**src/rtl/router_fifo.sv**
```systemverilog
// Per-destination output FIFO with packet-boundary tracking; data_out is registered, so a read accepted at an edge shows its byte right after that edge.
// There is no backpressure: a write while full is dropped, a read while empty is ignored, and soft_reset flushes the FIFO ahead of both.
module router_fifo #(
    parameter int DEPTH = 16,
    parameter int WIDTH = 8
) (
    input  logic             clk,
    input  logic             resetn,
    input  logic             soft_reset,
    input  logic             we,
    input  logic             lfd_state,
    input  logic [WIDTH-1:0] data_in,
    input  logic             re,
    output logic [WIDTH-1:0] data_out,
    output logic             empty,
    output logic             full,
    output logic             rd_busy
);

    localparam int AW = $clog2(DEPTH);

    logic [WIDTH:0] mem [DEPTH];
    logic [AW:0]    wr_ptr;
    logic [AW:0]    rd_ptr;
    logic [6:0]     rd_cnt;
    logic           wr_en;
    logic           rd_en;
    logic [WIDTH:0] rd_entry;

    // The extra MSB on each pointer separates full from empty when the index bits match.
    assign empty    = (wr_ptr == rd_ptr);
    assign full     = (wr_ptr[AW] != rd_ptr[AW]) && (wr_ptr[AW-1:0] == rd_ptr[AW-1:0]);
    assign wr_en    = we && !full && !soft_reset;
    assign rd_en    = re && !empty && !soft_reset;
    assign rd_entry = mem[rd_ptr[AW-1:0]];
    assign rd_busy  = (rd_cnt != 7'd0);

    // Storage is never cleared; a flush only resets the pointers.
    always_ff @(posedge clk) begin
        if (wr_en) begin
            mem[wr_ptr[AW-1:0]] <= {lfd_state, data_in};
        end
    end

    always_ff @(posedge clk or negedge resetn) begin
        if (!resetn) begin
            wr_ptr <= '0;
            rd_ptr <= '0;
        end else if (soft_reset) begin
            wr_ptr <= '0;
            rd_ptr <= '0;
        end else begin
            if (wr_en) begin
                wr_ptr <= wr_ptr + (AW+1)'(1);
            end
            if (rd_en) begin
                rd_ptr <= rd_ptr + (AW+1)'(1);
            end
        end
    end

    // A header byte loads the payload length plus one for the trailing parity byte.
    always_ff @(posedge clk or negedge resetn) begin
        if (!resetn) begin
            rd_cnt   <= 7'd0;
            data_out <= '0;
        end else if (soft_reset) begin
            rd_cnt   <= 7'd0;
            data_out <= '0;
        end else if (rd_en) begin
            data_out <= rd_entry[WIDTH-1:0];
            if (rd_entry[WIDTH]) begin
                rd_cnt <= {1'b0, rd_entry[7:2]} + 7'd1;
            end else if (rd_cnt != 7'd0) begin
                rd_cnt <= rd_cnt - 7'd1;
            end
        end else if (rd_cnt == 7'd0) begin
            data_out <= '0;
        end
    end

endmodule

```
**config.mk**
```make
export PLATFORM = ihp-sg13g2
export DESIGN_NAME = router_fifo
export DESIGN_NICKNAME = d
export VERILOG_FILES = /design/src/rtl/router_fifo.sv
export SDC_FILE = /design/constraint.sdc
export NUM_CORES = 1
export LEC_CHECK = 0
export BUFFER_PORTS_ARGS = -buffer_cell sg13g2_buf_4
export CAP_MARGIN = 20
export CORE_MARGIN = 17
export CORE_UTILIZATION = 50
export DETAILED_ROUTE_END_ITERATION = 12
export HOLD_SLACK_MARGIN = 0.06
export MAX_ROUTING_LAYER = Metal4
export PLACE_DENSITY_LB_ADDON = 0.12
export RECOVER_POWER = 100
export SETUP_SLACK_MARGIN = 0.02
export SLEW_MARGIN = 20
export SYNTH_ARGS = -nofsm -noshare
export SYNTH_HDL_FRONTEND = slang
export SYNTH_SLANG_ARGS = --single-unit
```
**constraint.sdc**
```tcl
create_clock -name clk -period 2.9 [get_ports clk]
set_clock_uncertainty 0.1 [all_clocks]
set_input_delay 0.725 -clock clk [delete_from_list [all_inputs] [get_ports clk]]
set_output_delay 0.725 -clock clk [all_outputs]
set_load 0.02 [all_outputs]
```
After elaboration in Yosys (flattened, before gate mapping). Memories as Yosys holds them, arrays and structs flattened. Index checks and enable logic that the tools add are counted.

Register bits after elaboration: 25. Bits in writable memories: 144. Bits of input ports: 14. Output and inout port bits: 11. Word-level logic and storage cells: 40. Memories: 1.

Memory list: mem (words 16, width 9, read ports 1, clocked after Yosys merged registers in 0, wr ports 1, RTL line 22) `logic [WIDTH:0] mem [DEPTH];`.

$add $sub $neg: 4. Equal/unequal tests: 3. Muxes and demuxes: 13. Reductions and logical operators: 15.

Operators by type and width (count): 7-bit 2-to-1 mux (4); 8-bit 2-to-1 mux (3); 5-bit 2-to-1 mux (4); 5-bit by 1-bit adder with 5-bit output, second input constant (2); 6-bit by 1-bit adder with 7-bit output, second input constant (1); 7-bit zero test (1); 7-bit nonzero test (1); 7-bit by 1-bit subtractor with 7-bit output, second input constant (1); 3-bit nonzero test (2); 5-bit equality test (1); 1-bit logical AND (5); 4-bit equality test (1); 2-bit nonzero test (2); 1-bit zero test (3); 1-bit 2-to-1 mux (2); 2-bit AND reduction (1); 1-bit != test (1).

Logic depth before layout (Yosys ltp). Gate-level depths: netlist of the first run.

Depth in word-level cells: 7. Mapped depth: 11. Mapped depth without buffers: 7.

Worst setup path after synthesis of the first run. Ideal clock, no wire load.

Path type: input port to flip-flop. From: input port we. To: memory mem[11][0] (netlist name). Library setup time: 0.122 ns. Data arrival time: 1.476 ns. Data required time: 2.678 ns. Setup slack: 1.202 ns. Cell stages on the path: 7. Path buffers: 2. Cells stage by stage: o21ai_1 > buf_4 > nor2_2 > nand3_1 > nor2_2 > buf_4 > mux2_1.

Longest elaborated chain between the ends: 4.

RTL lines: start: declaration (RTL line 10) `input logic we,`; 1-bit logical AND (2 in series) (RTL line 33) `assign wr_en = we && !full && !soft_reset;`; 1-bit 2-to-1 mux (RTL line 40) `if (wr_en) begin`; 1-bit 2-to-1 mux (implied by the code) (RTL line 41) `mem[wr_ptr[AW-1:0]] <= {lfd_state, data_in};`; end: declaration (RTL line 22).

No other way between the ends.

Final worst setup path of the first run.
From: register rd_ptr[0]. To: memory mem[13][4] (netlist name).

Longest elaborated chain between the ends: 7.

RTL lines: start: declaration (RTL line 24) `logic [AW:0] rd_ptr;`; start signal: assignment (RTL line 57) `rd_ptr <= rd_ptr + (AW+1)'(1);`; 4-bit equality test (RTL line 32) `assign full = (wr_ptr[AW] != rd_ptr[AW]) && (wr_ptr[AW-1:0] == rd_ptr[AW-1:0]);`; 1-bit logical AND (RTL line 32); 1-bit zero test (RTL line 33); 1-bit logical AND (2 in series) (RTL line 33); 1-bit 2-to-1 mux (RTL line 40); 1-bit 2-to-1 mux (implied by the code) (RTL line 41).

No other way between the ends.

==> key figures, run 1 <==
Global routing
  • Number of global-route vias before repair: 5755
  • Initial antenna violation count: 0
  • Total GRT Usage: 11.9%
  • First-pass GRT wire length: 41.3 mm
  • Remaining Overflow, GRT: 0
  • Largest net degree at the start of global routing: 17

STA
  • Tcrit/Tclk final: 84.7%
  • Hold Slack: 0.201 ns
  • Final Setup Violations: 0
  • Tmin final: 2.46 ns
  • Max-fanout violation count: 1
  • Slew margin rel.: 76.0%
  • Worst slew pin tran: 0.602 ns
  • Unrepaired setup endpoints after global routing: no
  • Post-route setup TNS: 0 ns
  • Final slew viol count: 0
  • Final hold violation count: 0
  • Maximum clock rate: 0.407 GHz

Routing
  • Total wire length: 26.7 mm
  • Via Count: 5257
  • Via density: 6.15
  • Initial drt markers: 288
  • First-pass DRT Iterations: 4
  • Routed length per instance: 31.3 µm
  • # DRC: 0
  • Final antenna-violating net count: 0

Die
  • Core area: 0.0295 mm²
  • IO Pins: 25
  • Die Wd: 208 µm
  • Die Y: 208 µm
  • Die area: 0.0432 mm²
  • Rows: 45
  • Initial core utilization: 51.3%
  • Well Taps: 0

Clock tree
  • Clock latency on the worst-skew pair: 0.38 ns
  • CTS buffer count: 49
  • Cts hold-fix bufs: 0
  • CTS clock-pin slew for the worst setup and hold paths: 0.03 ns
  • CTS Sinks: 169
  • # H-tree levels: 5
  • Clk buf depth: 3
  • Post-CTS setup buffer count: 0
  • CTS root buf: buf_8
  • CTS tree: done
  • Post-CTS Resized: 0

Cells and area
  • Final core occ: 59.9%
  • Multi-input logic area: 0.00597 mm²
  • Area grow syn2layout: 16.7%
  • Layout cell share with drive strength beyond 1: 7.25%
  • FILL cells: 1450
  • N_diodes: 0
  • Total Nets Final: 862
  • Design Area, Final: 0.0177 mm²
  • Sequential standard cell area: 0.00828 mm²

Synthesis
  • Distinct cells, synth: 35
  • Register area share after synthesis: 54.7%
  • Avg Cell Area, Syn: 24.2 µm²
  • Syn Inst Count: 624
  • Seq cells post-synth: 169
  • Synthesized area: 0.0151 mm²
  • Yosys warns: 1

Hold path
  • Hold Crit Class: reg -> reg
  • Hold path start: data_out[1]$_DFFE_PN0P_
  • Hold endpoint: data_out[1]$_DFFE_PN0P_
  • Hold Path Cell Cnt: 2

Power and ir drop
  • Overall power: 6.88 mW
  • Static leakage: 852 nW
  • Worst vdd ir: 0.00507 V
  • Power Dens Cells: 390 mW/mm²

Placed design
  • DPL Wire Length: 20.0 mm
  • Post-DP Area: 0.0162 mm²
  • RD Place Congestion: 0.558
  • I/O Buffers: 24

Critical path
  • Critical R2R Launch: rd_ptr[0]$_DFFE_PN0P_
  • CP Capture Type: flip-flop
  • CP arrival: 2.61 ns
  • Critical Path Start Type: flip-flop
  • Crit Path Class: reg -> reg
  • Worst path slowest cell: nand3_1
  • Crit path max fanout: 8
  • Reg2reg end: mem[13][4]$_DFFE_PP_
  • CP cell instances: xnor2_1 > nand4_1 > o21ai_1 > nor4_1 > nand3_1 > buf_1 > mux2_1
  • Critical path's top delay family: simple AND/OR/NAND/NOR gates
  • Slowest cell delay on critical path: 0.62 ns
  • Crit path required time: 3.05 ns
  • R2R Setup Slk: 0.44 ns
  • R2R cell count: 7
  • Crit path buffers/inverters: 1

Flow run
  • Max Cap Violations: 0

Status
  • Failing checks: fanout limit
  • Status: finished with violations
through the flow:
| step | setup slack (ns) | instances |
|---|---|---|
| global route | 0.271 | 855 |
| detailed placement | 0.498 | 797 |
| CTS | 0.603 | 855 |
| floorplan | 1.20 | 767 |
| finish | 0.444 | 855 |
| global placement | 0.499 | 797 |
power breakdown:
part / internal, mW / total, mW / switching [mW]
Clock: 1.65 / 2.42 / 0.774
Combinational: 0.487 / 0.932 / 0.445
Sequential: 3.44 / 3.53 / 0.0900
flip-flops by register name, summed over array words and instances (netlist names):
register / flops
wr_ptr: 5
rd_cnt: 7
mem: 144
rd_ptr: 5
data_out: 8
worst register-to-register path, stage by stage, from the launching register on:
cell,delay (ns)
dfrbpq_1,0.35
xnor2_1,0.14
nand4_1,0.11
o21ai_1,0.22
nor4_1,0.41
nand3_1,0.62
buf_1,0.23
mux2_1,0.15
synth_stat cells, drive strengths merged:
library cell | number | area, µm²
dfrbpq | 169 | 8280
mux2 | 153 | 2780
buf | 62 | 791
mux4 | 35 | 1330
nor2 | 35 | 269
o21ai | 23 | 209
nand2 | 21 | 152
a21oi | 18 | 163
nand3 | 18 | 163
xnor2 | 14 | 203
inv | 9 | 50.8
nand2b | 9 | 81.6
nor2b | 9 | 85.3
and2 | 8 | 72.6
nor3 | 8 | 72.6
a21o | 6 | 76.2
nand4 | 5 | 54.4
xor2 | 5 | 72.6
a221oi | 3 | 43.5
and4 | 3 | 43.5
nor4 | 3 | 43.5
or2 | 2 | 18.1
or3 | 2 | 25.4
a22oi | 1 | 10.8
and3 | 1 | 12.7
or4 | 1 | 14.5
tiehi | 1 | 7.26
cell families (layout without fill, tap and decap cells):
logic type / Yosys count / in the layout / share of synthesized area [%]
multiplexers: 188 / 188 / 27.2
flip-flops: 169 / 169 / 54.7
AND/OR/NAND/NOR: 125 / 125 / 7.33
buffers and inverters: 71 / 159 / 5.57
AO/OA/AOI/OAI: 51 / 51 / 3.32
XOR/XNOR: 19 / 19 / 1.82
other: 1 / 144 / 0.0480
cell usage in the layout, fill, tap and decap left out, types with 5 or more instances in the layout:
| cell | netlist | final |
|---|---|---|
| dfrbpq_1 | 169 | 169 |
| mux2_1 | 153 | 153 |
| tiehi | 1 | 144 |
| buf_1 | 26 | 80 |
| nor2_1 | 31 | 35 |
| mux4_1 | 35 | 35 |
| buf_8 | 12 | 33 |
| o21ai_1 | 23 | 23 |
| nand2_1 | 21 | 21 |
| nand3_1 | 18 | 18 |
| a21oi_1 | 18 | 18 |
| inv_1 | 8 | 17 |
| buf_16 | 1 | 16 |
| xnor2_1 | 14 | 14 |
| buf_4 | 12 | 12 |
| nor2b_1 | 8 | 9 |
| nand2b_1 | 9 | 9 |
| and2_1 | 8 | 8 |
| nor3_1 | 8 | 8 |
| a21o_1 | 6 | 6 |
| xor2_1 | 5 | 5 |
| nand4_1 | 5 | 5 |
worst max-delay path by stage:
| stage | from | depth (start not counted) | slack (ns) | endpoint |
|---|---|---|---|---|
| floorplan | we | 7 | 1.20 | mem[11][0]$_DFFE_PP_ |
| detailed placement | we | 6 | 0.50 | mem[13][4]$_DFFE_PP_ |
| CTS | rd_ptr[0]$_DFFE_PN0P_ | 8 | 0.60 | mem[2][0]$_DFFE_PP_ |
| global route | rd_ptr[0]$_DFFE_PN0P_ | 7 | 0.27 | mem[13][4]$_DFFE_PP_ |
| global placement | we | 6 | 0.50 | mem[13][3]$_DFFE_PP_ |
| finish | rd_ptr[0]$_DFFE_PN0P_ | 7 | 0.44 | mem[13][4]$_DFFE_PP_ |
routing by layer:
layer / up-vias / global-route usage (%) / wire [µm]
Metal1: 2717 / - / -
Metal2: 2456 / 20.6 / 13900
Metal3: 84 / 13.9 / 12100
Metal4: 0 / 0.545 / 727
Metal5: - / - / 0
cell type report:
cell class,instances,area share (%)
tie,144,5.92
multi-input combinational,383,33.8
clock inverter,9,0.278
clock buffer,49,8.52
inverter,9,0.288
timing repair buffer,92,4.28
sequential,169,46.9
Note: power is estimated with default switching activity, not from simulation.
==> run 2, diff against run 1 <==
==> constraint.sdc (replaced) <==
create_clock -name clk -period 2.35 [get_ports clk]
set_clock_uncertainty 0.1 [all_clocks]
set_input_delay 0.5875 -clock clk [delete_from_list [all_inputs] [get_ports clk]]
set_output_delay 0.5875 -clock clk [all_outputs]
set_load 0.02 [all_outputs]
==> run 2 against run 1 <==
The run still ends with fanout limit unresolved. Cell count rose by 1.3%. Worst hold slack is essentially flat. Global-route usage fell by 0.34 points. First-iteration DRC count decreased by 24%. Clock power increased by 22%. Sequential share of layout area down 0.23 points. Largest cell class unchanged.
==> key figures, run 2 (same netlist as run 1, synthesis figures left out) <==
Status
  • Status: finished with violations
  • Failing checks: fanout limit

Global routing
  • Number of global-route vias before repair: 5747
  • Largest net degree at the start of global routing: 17
  • Initial antenna violation count: 0
  • Total GRT Usage: 11.5%
  • Remaining Overflow, GRT: 0
  • First-pass GRT wire length: 40.7 mm

Routing
  • Routed Metal2 length: 13.2 mm
  • # DRC: 0
  • Via density: 6.06
  • Total wire length: 25.8 mm
  • Routed length per instance: 29.8 µm
  • Metal4 wire length: 456 µm
  • Final antenna-violating net count: 0
  • First-pass DRT Iterations: 4
  • Initial drt markers: 218
  • Via Count: 5252
  • Metal3 wire length: 12.1 mm

Flow run
  • Max Cap Violations: 0

STA
  • Slew margin rel.: 82.6%
  • Final hold violation count: 0
  • Worst slew pin tran: 0.438 ns
  • Tmin final: 2.14 ns
  • Max-fanout violation count: 1
  • Post-route setup TNS: 0 ns
  • Final Setup Violations: 0
  • Tcrit/Tclk final: 91.0%
  • Maximum clock rate: 0.468 GHz
  • Final slew viol count: 0
  • Unrepaired setup endpoints after global routing: no
  • Worst Setup Slack, final: 0.212 ns

Die
  • IO Pins: 25
  • Initial core utilization: 51.3%
  • Die Wd: 208 µm
  • Core area: 0.0295 mm²
  • Well Taps: 0
  • Rows: 45
  • Die area: 0.0432 mm²
  • Die Y: 208 µm

Clock tree
  • Cts hold-fix bufs: 0
  • Clock latency on the worst-skew pair: 0.38 ns
  • CTS clock-pin slew for the worst setup and hold paths: 0.03 ns
  • Post-CTS Resized: 0
  • Post-CTS setup buffer count: 0
  • CTS buffer count: 49
  • Clk buf depth: 3
  • CTS Sinks: 169
  • CTS root buf: buf_8
  • # H-tree levels: 5
  • CTS tree: done

Power and ir drop
  • Static leakage: 848 nW
  • Power Dens Cells: 478 mW/mm²
  • Worst vdd ir: 0.00443 V

Critical path
  • Worst setup path endpoint: rd_cnt[5]$_DFFE_PN0P_
  • Critical R2R Launch: rd_ptr[0]$_DFFE_PN0P_
  • Critical path startpoint: rd_ptr[0]$_DFFE_PN0P_
  • Crit path max fanout: 8
  • CP arrival: 2.29 ns
  • Reg2reg end: rd_cnt[5]$_DFFE_PN0P_
  • CP Capture Type: flip-flop
  • Critical Path Start Type: flip-flop
  • Crit path required time: 2.51 ns
  • R2R cell count: 9
  • Crit Path Class: reg -> reg
  • R2R Setup Slk: 0.21 ns

Placed design
  • Placed insts: 808
  • I/O Buffers: 24
  • Pre-CTS setup slack: 0.305 ns
  • RD Place Congestion: 0.557
  • DPL Wire Length: 19.5 mm

Hold path
  • Hold Crit Class: reg -> reg

Cells and area
  • Max reg flops: 144
  • Commonest non-fill, non-tap cell in the layout: dfrbpq_1
  • Layout cell share with drive strength beyond 1: 7.39%
  • Most frequent cells in the layout: dfrbpq_1, mux2_1, tiehi
  • Total Nets Final: 873
  • N_diodes: 0
  • Area grow syn2layout: 17.3%
  • Final core occ: 60.2%
  • Final std cells w/o fill: 866
  • FILL cells: 1441
-- run 2: changes by cell type in the layout (fill, tap and decap cells not counted), sizes merged --
cell,before,now
buf,141,152
-- run 2: worst max-delay path, stage by stage (launching register included) --
cell      delay [ns]
dfrbpq_1        0.25
buf_1           0.32
buf_2           0.30
mux4_1          0.29
mux2_1          0.14
nand2_1         0.05
o21ai_1         0.19
and2_1          0.15
nand4_1         0.06
and4_1          0.17
-- run 2: metrics by stage --
stage	hold WS [ns]	area [µm²]	total power, mW
after global placement	0.198	16300	5.55
after detailed placement	0.201	16300	5.57
after global routing	0.223	17700	8.77
after CTS	0.209	17900	8.54
final	0.201	17700	8.47
after floorplan	0.194	16200	5.32
-- run 2: power breakdown --
part	internal [mW]	total, mW	switching [mW]
Sequential	4.25	4.35	0.105
Clock	2.03	2.96	0.934
Combinational	0.602	1.16	0.555
-- run 2: area by class of cell --
type | instances | area (µm²) | area share [%]
clock buffers | 49 | 1500 | 8.48
clock inverters | 9 | 49.0 | 0.276
inverters | 9 | 50.8 | 0.286
multi-input cells | 383 | 5970 | 33.7
flip-flops and latches | 169 | 8280 | 46.7
tie cells | 144 | 1050 | 5.89
repair buffers | 103 | 836 | 4.72
-- run 2: worst min path at each step --
| stage | from | to | slack, ns | cells after the start |
|---|---|---|---|---|
| finish | data_out[0]$_DFFE_PN0P_ | data_out[0]$_DFFE_PN0P_ | 0.20 | 2 |
| global placement | data_out[6]$_DFFE_PN0P_ | data_out[6]$_DFFE_PN0P_ | 0.20 | 2 |
| global route | data_out[7]$_DFFE_PN0P_ | data_out[7]$_DFFE_PN0P_ | 0.22 | 2 |
| floorplan | rd_cnt[3]$_DFFE_PN0P_ | rd_cnt[3]$_DFFE_PN0P_ | 0.19 | 2 |
| detailed placement | data_out[6]$_DFFE_PN0P_ | data_out[6]$_DFFE_PN0P_ | 0.20 | 2 |
| CTS | data_out[6]$_DFFE_PN0P_ | data_out[6]$_DFFE_PN0P_ | 0.21 | 2 |
-- run 2: routing by layer --
metal | global-route usage [%] | vias to the layer above | share of wire (%)
Metal2 | 19.5 | 2425 | 51
Metal4 | 0 | 0 | 1.8
Metal3 | 14.3 | 98 | 47
Metal1 | - | 2729 | -
Metal5 | - | - | 0
